===== config.mk =====
export PLATFORM = asap7
export DESIGN_NAME = mem_wb_stage
export DESIGN_NICKNAME = d
export VERILOG_FILES = /design/src/rtl/mem_wb_stage.sv
export SDC_FILE = /design/constraint.sdc
export NUM_CORES = 1
export LEC_CHECK = 0
export BUFFER_PORTS_ARGS = -buffer_cell BUFx3_ASAP7_75t_R
export CORE_ASPECT_RATIO = 1.2
export CORE_MARGIN = 0.75
export CORE_UTILIZATION = 32
export CORNER = TC
export CTS_BUF_LIST = BUFx2_ASAP7_75t_R
export DETAILED_ROUTE_END_ITERATION = 8
export HOLD_SLACK_MARGIN = 15.0
export PLACE_DENSITY = 0.63
export SLEW_MARGIN = 20
export SYNTH_ARGS = -nofsm -noshare
export SYNTH_HDL_FRONTEND = slang
export SYNTH_SLANG_ARGS = --single-unit

===== constraint.sdc =====
# times in ps, capacitances in fF
create_clock -name clk -period 760 [get_ports clk]
set_input_delay 114 -clock clk [delete_from_list [all_inputs] [get_ports clk]]
set_output_delay 114 -clock clk [all_outputs]
set_load 10 [all_outputs]

===== src/rtl/mem_wb_stage.sv =====
// MEM/WB pipeline register with writeback mux and load alignment/extension.
// Define WB_RETIRE_CNT_EN to add the 64-bit retire_count output.
module mem_wb_stage #(
    parameter int AddrWidth   = 32,
    parameter int DataWidth   = 32,
    parameter int RegNumWidth = 5
) (
    input  logic                   clk,
    input  logic                   reset,
    input  logic                   flush,
    input  logic                   mem_valid,
    output logic                   mem_ready,
    input  logic [AddrWidth-1:0]   mem_pc,
    input  logic [RegNumWidth-1:0] mem_rd,
    input  logic                   mem_reg_we,
    input  logic [1:0]             mem_wb_sel,
    input  logic [DataWidth-1:0]   mem_alu_result,
    input  logic [DataWidth-1:0]   mem_imm,
    input  logic [2:0]             mem_funct3,
    input  logic                   dmem_rvalid,
    input  logic [DataWidth-1:0]   dmem_rdata,
    output logic                   regWriteEnable,
    output logic [RegNumWidth-1:0] regWriteNum,
    output logic [DataWidth-1:0]   regWriteData,
    output logic                   wb_valid,
    output logic [AddrWidth-1:0]   wb_pc
`ifdef WB_RETIRE_CNT_EN
    ,
    output logic [63:0]            retire_count
`endif
);

    typedef enum logic {IDLE, WAIT_LOAD} stateT;

    stateT                  state;
    logic [AddrWidth-1:0]   pendPc;
    logic [RegNumWidth-1:0] pendRd;
    logic                   pendWe;
    logic [2:0]             pendFunct3;
    logic [1:0]             pendLane;

    logic                   accept;
    logic [AddrWidth-1:0]   pcPlus4;
    logic [DataWidth-1:0]   selData;

    function automatic logic [DataWidth-1:0] extendLoad(
        input logic [2:0]           funct3,
        input logic [1:0]           lane,
        input logic [DataWidth-1:0] word
    );
        logic [7:0]  byteVal;
        logic [15:0] halfVal;
        byteVal = 8'(word >> {lane, 3'b000});
        halfVal = 16'(word >> {lane[1], 4'b0000});
        case (funct3)
            3'b000:  extendLoad = {{(DataWidth-8){byteVal[7]}}, byteVal};
            3'b100:  extendLoad = {{(DataWidth-8){1'b0}}, byteVal};
            3'b001:  extendLoad = {{(DataWidth-16){halfVal[15]}}, halfVal};
            3'b101:  extendLoad = {{(DataWidth-16){1'b0}}, halfVal};
            default: extendLoad = word;
        endcase
    endfunction

    assign mem_ready = (state == IDLE) && !reset;
    assign accept    = mem_valid && mem_ready && !flush;
    assign pcPlus4   = mem_pc + AddrWidth'(4);

    always_comb begin
        selData = mem_alu_result;
        case (mem_wb_sel)
            2'b00: selData = mem_alu_result;
            2'b01: selData = extendLoad(mem_funct3, mem_alu_result[1:0], dmem_rdata);
            2'b10: selData = DataWidth'(pcPlus4);
            2'b11: selData = mem_imm;
        endcase
    end

    always_ff @(posedge clk) begin
        if (reset) begin
            state          <= IDLE;
            regWriteEnable <= 1'b0;
            regWriteNum    <= '0;
            regWriteData   <= '0;
            wb_valid       <= 1'b0;
            wb_pc          <= '0;
            pendPc         <= '0;
            pendRd         <= '0;
            pendWe         <= 1'b0;
            pendFunct3     <= '0;
            pendLane       <= '0;
        end else begin
            wb_valid       <= 1'b0;
            regWriteEnable <= 1'b0;
            case (state)
                IDLE: begin
                    if (accept) begin
                        if (mem_wb_sel == 2'b01 && !dmem_rvalid) begin
                            pendPc     <= mem_pc;
                            pendRd     <= mem_rd;
                            pendWe     <= mem_reg_we;
                            pendFunct3 <= mem_funct3;
                            pendLane   <= mem_alu_result[1:0];
                            state      <= WAIT_LOAD;
                        end else begin
                            wb_valid       <= 1'b1;
                            regWriteEnable <= mem_reg_we && (mem_rd != '0);
                            regWriteNum    <= mem_rd;
                            regWriteData   <= selData;
                            wb_pc          <= mem_pc;
                        end
                    end
                end
                WAIT_LOAD: begin
                    // flush takes priority over a response arriving in the same cycle
                    if (flush) begin
                        state <= IDLE;
                    end else if (dmem_rvalid) begin
                        wb_valid       <= 1'b1;
                        regWriteEnable <= pendWe && (pendRd != '0);
                        regWriteNum    <= pendRd;
                        regWriteData   <= extendLoad(pendFunct3, pendLane, dmem_rdata);
                        wb_pc          <= pendPc;
                        state          <= IDLE;
                    end
                end
                default: state <= IDLE;
            endcase
        end
    end

`ifdef WB_RETIRE_CNT_EN
    always_ff @(posedge clk) begin
        if (reset) begin
            retire_count <= '0;
        end else if (wb_valid) begin
            retire_count <= retire_count + 64'd1;
        end
    end
`endif

endmodule


==> flow_metrics.env, run 1 <==
export IMPL_whs_path_depth=1
export IMPL_slew_viol_final=0
export IMPL_hold_class="flop to flop"
export IMPL_via_per_inst=8.11
export IMPL_fin_tns_setup_ps=0
export IMPL_clock_skew_ps=6.68
export IMPL_cts_buffers=17
export IMPL_cts_resized=0
export IMPL_grt_ovfl_total=0
export IMPL_status="finished, final reports clean"
export IMPL_grt_util_all_layers_pct=10.0
export IMPL_vias=10100
export IMPL_die_x_um=18.9
export IMPL_yosys_area_top_type_share_pct=29.0
export IMPL_drc_errors=0
export IMPL_busiest_layer="M2"
export IMPL_async_flop_share_pct=0
export IMPL_wl_mm=3.60
export IMPL_coreArea_um2=356
export IMPL_drtIter0Drc=344
export IMPL_period_share_pct=59.8
export IMPL_grt_start_max_net_pins=98
export IMPL_seqCellArea_um2=33.6
export IMPL_synth_nets=1060
export IMPL_layout_setup_ws_ps=305
export IMPL_fin_nets=1220
export IMPL_clock_latency_ps=87
export IMPL_clk_pin_slew_ps=37
export IMPL_clockBufferDepth=2
export IMPL_grt_pass1_wl_mm=5.21
export IMPL_antenna_left=0
export IMPL_start_util_pct=32.5
export IMPL_gp_congestion=0.583
export IMPL_pre_cts_ws_ps=286
export IMPL_die_area_um2=421
export IMPL_critical_path_max_fanout=97
export IMPL_post_cts_setup_buffers=0
export IMPL_firstDrtPassIters=5
export IMPL_syn_cell_area_um2=116
export IMPL_cts_hold_buf=0
export IMPL_ys_warn_count=1
export IMPL_fin_total_pwr_mw=0.434
export IMPL_ys_flop_type="DFFHQNx1"
export IMPL_yosysSeqAreaShare_pct=29.0
export IMPL_synth_top_area_cell="DFFHQNx1"
export IMPL_grtUsagem4_pct=3.06
export IMPL_yosys_top_cells_area="DFFHQNx1, OA211x2, NAND2x1"
export IMPL_final_cell_mix="BUFx3, DFFHQNx1, NAND2x1, OA211x2, INVx1"
export IMPL_power_leakage_nw=119
export IMPL_synth_cell_types=37
export IMPL_portBuffers=215
export IMPL_num_antenna_cells=0
export IMPL_p_per_area_nw_per_um2=3180
export IMPL_critPathLaunchType="flop"
export IMPL_setup_violations=0
export IMPL_hold_viol_final=0
export IMPL_rows=76
export IMPL_clock_fmax_ghz=2.20
export IMPL_grtUsagem3_pct=19.0
export IMPL_rsz0062_at_grt="no"
export IMPL_peakVddDrop_uv=818
export IMPL_cts_root_buf="BUFx2"
export IMPL_crit_type="flop to output pin"
export IMPL_syn_inst=916
export IMPL_tightest_slew_ps=236
export IMPL_finalCriticalPeriod_ps=455
export IMPL_mostFrequentLayoutCell="BUFx3"
export IMPL_slew_headroom_pct=26.2
export IMPL_place_hpwl_mm=2.73
export IMPL_nFillCells=1868
export IMPL_syn_avg_cell_area_um2=0.126
export IMPL_cts_tree="done"
export IMPL_wl_per_cell_um=2.90
export IMPL_ys_seq_elements=115
export IMPL_multi_input_area_um2=71.5
export IMPL_area_growth_syn_to_layout_pct=18.0
export IMPL_first_global_vias=9030
export IMPL_drive_gt1_share_pct=42.8
export IMPL_use_m2_pct=23.1
export IMPL_cap_violations=0
export IMPL_clock_sinks=115
export IMPL_ios=216
export IMPL_required_ps=646
export IMPL_fp_dieH_um=22.3
export IMPL_cp_end_kind="output pin"
export IMPL_worst_r2r_cell_count=6
export IMPL_cp_arrival_ps=341
export IMPL_cts_max_level=4
final timing paths:
check                                startpoint                             to  slack (ps)
setup / recovery               state$_SDFF_PP0_                      mem_ready         305
setup reg to reg               state$_SDFF_PP0_  regWriteData[31]$_SDFFE_PP0P_         352
hold reg to reg   regWriteData[20]$_SDFFE_PP0P_  regWriteData[20]$_SDFFE_PP0P_          51
hold / removal    regWriteData[20]$_SDFFE_PP0P_  regWriteData[20]$_SDFFE_PP0P_          51
registers in the layout, summed over array words and instances, names as in the netlist:
signal,count
wb_valid,1
wb_pc,32
regWriteData,32
pendPc,32
pendWe,1
pendLane,2
pendRd,5
regWriteNum,5
pendFunct3,3
regWriteEnable,1
state,1
critical path, cell delays in order, from the launching register on:
cell,delay (ps)
DFFHQNx3,77
BUFx6f,46
AND2x2,56
BUFx3,30
where the power goes:
group	total [mW]	leakage [nW]	internal, mW	switching [mW]
Sequential	0.192	25.5	0.187	0.00444
Combinational	0.126	91.1	0.0543	0.0712
Clock	0.116	2.73	0.0328	0.0835
Total	0.434	119	0.274	0.159
metrics by stage:
step	cell area [um2]	hold WS [ps]	std cells	utilization (%)
2_1_floorplan	116	50.5	916	-
3_3_place_gp	133	52.3	1207	37.4
3_5_place_dp	133	52.4	1209	37.5
4_1_cts	136	47.0	1241	38.3
5_1_grt	136	41.6	1241	38.3
6_report	136	50.8	1241	38.3
kinds of logic after synthesis:
kind of cell	after synthesis	share of synthesized area, %
buffers and inverters	176	9.18
AND/OR/NAND/NOR	237	19.0
AO/OA/AOI/OAI	360	38.8
flip-flops	115	29.0
XOR/XNOR	28	3.99
synthesized netlist by cell type, types with 9 or more instances:
library cell / count
AOI211x1: 39
OA21x2: 17
AND3x1: 25
XNOR2x2: 10
AND4x1: 14
NAND2x1: 111
INVx1: 91
AO21x1: 80
AND2x2: 45
OAI22x1: 13
OA211x2: 99
AOI22x1: 13
BUFx2: 75
AND4x2: 9
AO221x1: 46
AO32x1: 19
XOR2x2: 10
AO22x1: 11
DFFHQNx1: 115
cell type report:
cell class                      instances  area share (%)
Timing Repair Buffer                  226            14.6
Inverter                               91            2.92
Tap cell                              152            3.25
Sequential cell                       115            24.6
Clock buffer                           17           0.909
Multi-Input combinational cell        625            52.4
Clock inverter                         15            1.29
layer usage:
layer | share of wire, % | routed length (um)
M7 | 0 | 0
M2 | 38 | 1380
M6 | 0 | 0
M4 | 10 | 372
M5 | 5.4 | 195
M3 | 46 | 1650
Note: power is estimated with default switching activity, not from simulation.
==> inputs of run 2 (changes only) <==
Settings changed: PLACE_DENSITY 0.63 to 0.65.
Clock period 760 ps to 380 ps, I/O delays scaled along.
==> flow_metrics.env, run 2 (synthesis gave the netlist of run 1 again) <==
export IMPL_fin_tns_setup_ps=0
export IMPL_cts_tree="done"
export IMPL_mostFrequentLayoutCell="BUFx3"
export IMPL_whs_ps=24.0
export IMPL_cap_violations=0
export IMPL_m2Wirelength_mm=1.36
export IMPL_tightest_slew_ps=129
export IMPL_clock_latency_ps=85
export IMPL_drive_gt1_share_pct=48.9
export IMPL_power_switching_mw=0.305
export IMPL_grt_util_all_layers_pct=10.5
export IMPL_rsz0062_at_grt="no"
export IMPL_status="finished, final reports clean"
export IMPL_cp_arrival_ps=294
export IMPL_hold_class="input port to flop"
export IMPL_die_x_um=18.9
export IMPL_area_growth_syn_to_layout_pct=25.8
export IMPL_via_per_inst=7.84
export IMPL_slew_viol_final=0
export IMPL_ios=216
export IMPL_first_global_vias=9718
export IMPL_clock_sinks=115
export IMPL_wl_per_cell_um=2.76
export IMPL_rows=76
export IMPL_num_antenna_cells=0
export IMPL_place_hpwl_mm=2.75
export IMPL_clock_fmax_ghz=2.85
export IMPL_power_leakage_nw=130
export IMPL_cts_root_buf="BUFx2"
export IMPL_cp_end_kind="output pin"
export IMPL_cts_max_level=4
export IMPL_firstDrtPassIters=7
export IMPL_drtIter0Drc=312
export IMPL_combPwrFrac_pct=31.7
export IMPL_clkPwrFrac_pct=24.2
export IMPL_grt_pass1_wl_mm=5.48
export IMPL_crit_slowest_cell="DFFHQNx3"
export IMPL_reg_largest_list="pendPc x32, regWriteData x32, wb_pc x32"
export IMPL_dr_wl_m4_um=422
export IMPL_gp_congestion=0.574
export IMPL_drc_errors=0
export IMPL_crit_type="flop to output pin"
export IMPL_critPathLaunchType="flop"
export IMPL_swShare_pct=35.1
export IMPL_seqPwrFrac_pct=44.1
export IMPL_final_cell_mix="BUFx3, BUFx2, DFFHQNx1, NAND2x1, OA211x2"
export IMPL_setup_violations=0
export IMPL_clk_pin_slew_ps=32
export IMPL_cts_buffers=17
export IMPL_antenna_left=0
export IMPL_internal_power_mw=0.563
export IMPL_wl_m3_mm=1.83
export IMPL_path_cells="BUFx8 > AND2x2 > BUFx3"
export IMPL_die_area_um2=421
export IMPL_p_per_area_nw_per_um2=5970
export IMPL_cpPeakStageDelay_ps=75
export IMPL_period_share_pct=92.3
export IMPL_grt_start_max_net_pins=62
export IMPL_clock_skew_ps=5.81
export IMPL_critical_path_max_fanout=61
export IMPL_coreArea_um2=356
export IMPL_wl_mm=3.78
export IMPL_peakVddDrop_uv=1540
export IMPL_finalCriticalPeriod_ps=351
export IMPL_grt_ovfl_total=0
export IMPL_slew_headroom_pct=59.7
export IMPL_fp_dieH_um=22.3
export IMPL_start_util_pct=32.5
export IMPL_fin_nets=1351
export IMPL_vias=10700
export IMPL_clockBufferDepth=2
export IMPL_hold_viol_final=0
export IMPL_required_ps=323
export IMPL_portBuffers=215
## run 2: path summary, 6_finish.rpt
check	start	to	slack [ps]	cells after the start
hold / removal	mem_pc[30]	pendPc[30]$_SDFFE_PP0P_	24	3
setup / recovery	state$_SDFF_PP0_	mem_ready	29	3
setup reg to reg	state$_SDFF_PP0_	wb_pc[4]$_SDFFE_PP0P_	45	8
hold reg to reg	regWriteData[15]$_SDFFE_PP0P_	regWriteData[15]$_SDFFE_PP0P_	52	1
## run 2: routing by layer
metal / global-route usage, % / share of wire (%) / up-vias
M7: 0 / 0 / -
M6: 0 / 0 / 0
M5: 3.65 / 4.6 / 0
M4: 3.48 / 11 / 151
M3: 20.9 / 48 / 840
M2: 23.2 / 36 / 5804
M1: - / - / 3953
## run 2: final cells by class
type	count	area, um2
clock buffers	20	1.46
inverters	91	3.98
clock inverters	11	0.787
fillers	1792	210
well taps	152	4.43
flip-flops and latches	115	33.6
multi-input cells	625	71.5
repair buffers	357	29.8
## run 2: what timing repair did
action	in CTS	in global routing
resized for setup	1	0
setup buffers	1	0
hold buffers	93	24
endpoints found under the setup margin	1	0
endpoints found under the hold margin	92	26
## run 2: critical path, delay by kind of cell, from the launching register on
| kind | cells | cell delay, ps |
|---|---|---|
| buffers and inverters | 2 | 76 |
| DFF | 1 | 75 |
| and+or+nand+nor | 1 | 41 |
## run 2: power groups by stage
stage	sequential, mW	clock [mW]	combinational [mW]
after floorplan	0.398	0	0.170
after global placement	0.399	0	0.253
after detailed placement	0.399	0	0.253
after CTS	0.383	0.214	0.270
after global routing	0.384	0.226	0.284
final	0.383	0.210	0.275
## run 2: metrics by stage
step                area (um2)  total power [mW]  setup slack (ps)  util, %  instances
floorplan                  116             0.568              70.7        -        916
global placement           135             0.652              39.2     37.8       1222
detailed placement         135             0.652              37.5     37.8       1222
CTS                        144             0.868              29.9     40.4       1347
global route               145             0.894              13.6     40.9       1371
finish                     145             0.868              29.2     40.9       1371
==> inputs of run 3 (changes only) <==
Settings changed: PLACE_DENSITY 0.65 to 0.64.
==> flow_metrics.env, run 3 (synthesis gave the netlist of run 1 again) <==
export IMPL_status="finished, final reports clean"
export IMPL_tightest_slew_ps=122
export IMPL_pre_cts_ws_ps=38.0
export IMPL_die_area_um2=421
export IMPL_num_antenna_cells=0
export IMPL_rsz0062_at_grt="no"
export IMPL_cp_end_kind="output pin"
export IMPL_cap_violations=0
export IMPL_drc_errors=0
export IMPL_reg_largest_list="pendPc x32, regWriteData x32, wb_pc x32"
export IMPL_cts_root_buf="BUFx2"
export IMPL_antenna_left=0
export IMPL_gp_congestion=0.564
export IMPL_peakVddDrop_uv=1500
export IMPL_grt_ovfl_total=0
export IMPL_vias=10400
export IMPL_power_switching_mw=0.303
export IMPL_clock_fmax_ghz=2.76
export IMPL_cts_tree="done"
export IMPL_final_cell_mix="BUFx3, BUFx2, DFFHQNx1, NAND2x1, OA211x2"
export IMPL_hold_viol_final=0
export IMPL_slew_viol_final=0
export IMPL_slew_headroom_pct=61.8
export IMPL_clk_pin_slew_ps=36
export IMPL_portBuffers=215
export IMPL_start_util_pct=32.5
export IMPL_setup_violations=0
export IMPL_critical_path_max_fanout=59
export IMPL_die_x_um=18.9
export IMPL_coreArea_um2=356
export IMPL_ios=216
export IMPL_mostFrequentLayoutCell="BUFx3"
export IMPL_critPathLaunchType="flop"
export IMPL_combPwrFrac_pct=31.5
export IMPL_rows=76
export IMPL_grt_util_all_layers_pct=10.5
export IMPL_clock_skew_ps=7.82
export IMPL_swShare_pct=35.0
export IMPL_crit_type="flop to output pin"
export IMPL_place_hpwl_mm=2.77
export IMPL_cts_buffers=17
export IMPL_via_per_inst=7.66
export IMPL_power_leakage_nw=129
export IMPL_layout_setup_ws_ps=17.9
export IMPL_wl_per_cell_um=2.74
export IMPL_grt_pass1_wl_mm=5.49
export IMPL_clockBufferDepth=2
export IMPL_clock_latency_ps=84
export IMPL_hold_class="input port to flop"
export IMPL_fp_dieH_um=22.3
export IMPL_fin_nets=1340
export IMPL_wl_mm=3.73
export IMPL_required_ps=323
export IMPL_internal_power_mw=0.563
export IMPL_p_per_area_nw_per_um2=5980
export IMPL_grt_start_max_net_pins=78
export IMPL_firstDrtPassIters=4
export IMPL_fin_tns_setup_ps=0
export IMPL_finalCriticalPeriod_ps=362
export IMPL_cts_resized=0
export IMPL_clkPwrFrac_pct=24.3
export IMPL_first_global_vias=9715
export IMPL_cts_max_level=4
export IMPL_area_growth_syn_to_layout_pct=25.2
export IMPL_drive_gt1_share_pct=48.5
export IMPL_period_share_pct=95.3
export IMPL_drtIter0Drc=251
export IMPL_cp_arrival_ps=305
export IMPL_seqPwrFrac_pct=44.2
export IMPL_clock_sinks=115
[run 3: routing by layer]
layer  vias up  routed length (um)  global-route usage [%]
M1        3933                   -                       -
M2        5655                1420                    23.6
M3         696                1810                    21.2
M4         141                 340                    3.02
M5           0                 170                    3.50
M6           0                   0                       0
M7           -                   0                       0
[run 3: cell type report]
cell class	instances	area, um2
clock buffer	21	1.53
clock inverter	11	0.758
fill	1834	211
inverter	91	3.98
multi-input combinational	625	71.5
sequential	115	33.6
tap	152	4.43
timing repair buffer	346	29.1
[run 3: worst max-delay path, cell delays in order, from the launching register on]
cell and delay, ps:
DFFHQNx3 80, BUFx6f 38, AND2x2 45, BUFx3 29
[run 3: worst paths after layout]
check	cells after the start	start	to	slack, ps
hold / removal	4	reset	wb_pc[1]$_SDFFE_PP0P_	22
setup / recovery	3	state$_SDFF_PP0_	mem_ready	18
setup reg to reg	8	state$_SDFF_PP0_	wb_pc[7]$_SDFFE_PP0P_	49
hold reg to reg	1	regWriteData[15]$_SDFFE_PP0P_	regWriteData[15]$_SDFFE_PP0P_	52
[run 3: timing repair]
action	4_1_cts	5_1_grt
hold endpoints to repair	84	23
setup endpoints to repair	1	0
setup buffers	1	0
hold buffers	84	23
[run 3: per-stage QoR]
step	instance area (um2)	utilization, %	std cells	power [mW]	hold WS (ps)
3_3_place_gp	135	37.8	1221	0.652	52.2
3_5_place_dp	135	37.8	1221	0.652	52.3
6_report	145	40.7	1361	0.866	22.0
5_1_grt	145	40.7	1361	0.893	15.1
4_1_cts	143	40.2	1338	0.866	15.2
2_1_floorplan	116	-	916	0.568	50.5
[run 3: power by group through the flow]
| stage | Clock, mW | Combinational, mW | Sequential, mW |
|---|---|---|---|
| after floorplan | 0 | 0.170 | 0.398 |
| after global placement | 0 | 0.253 | 0.399 |
| after detailed placement | 0 | 0.253 | 0.399 |
| after CTS | 0.214 | 0.269 | 0.383 |
| after global routing | 0.226 | 0.283 | 0.384 |
| final | 0.210 | 0.272 | 0.383 |
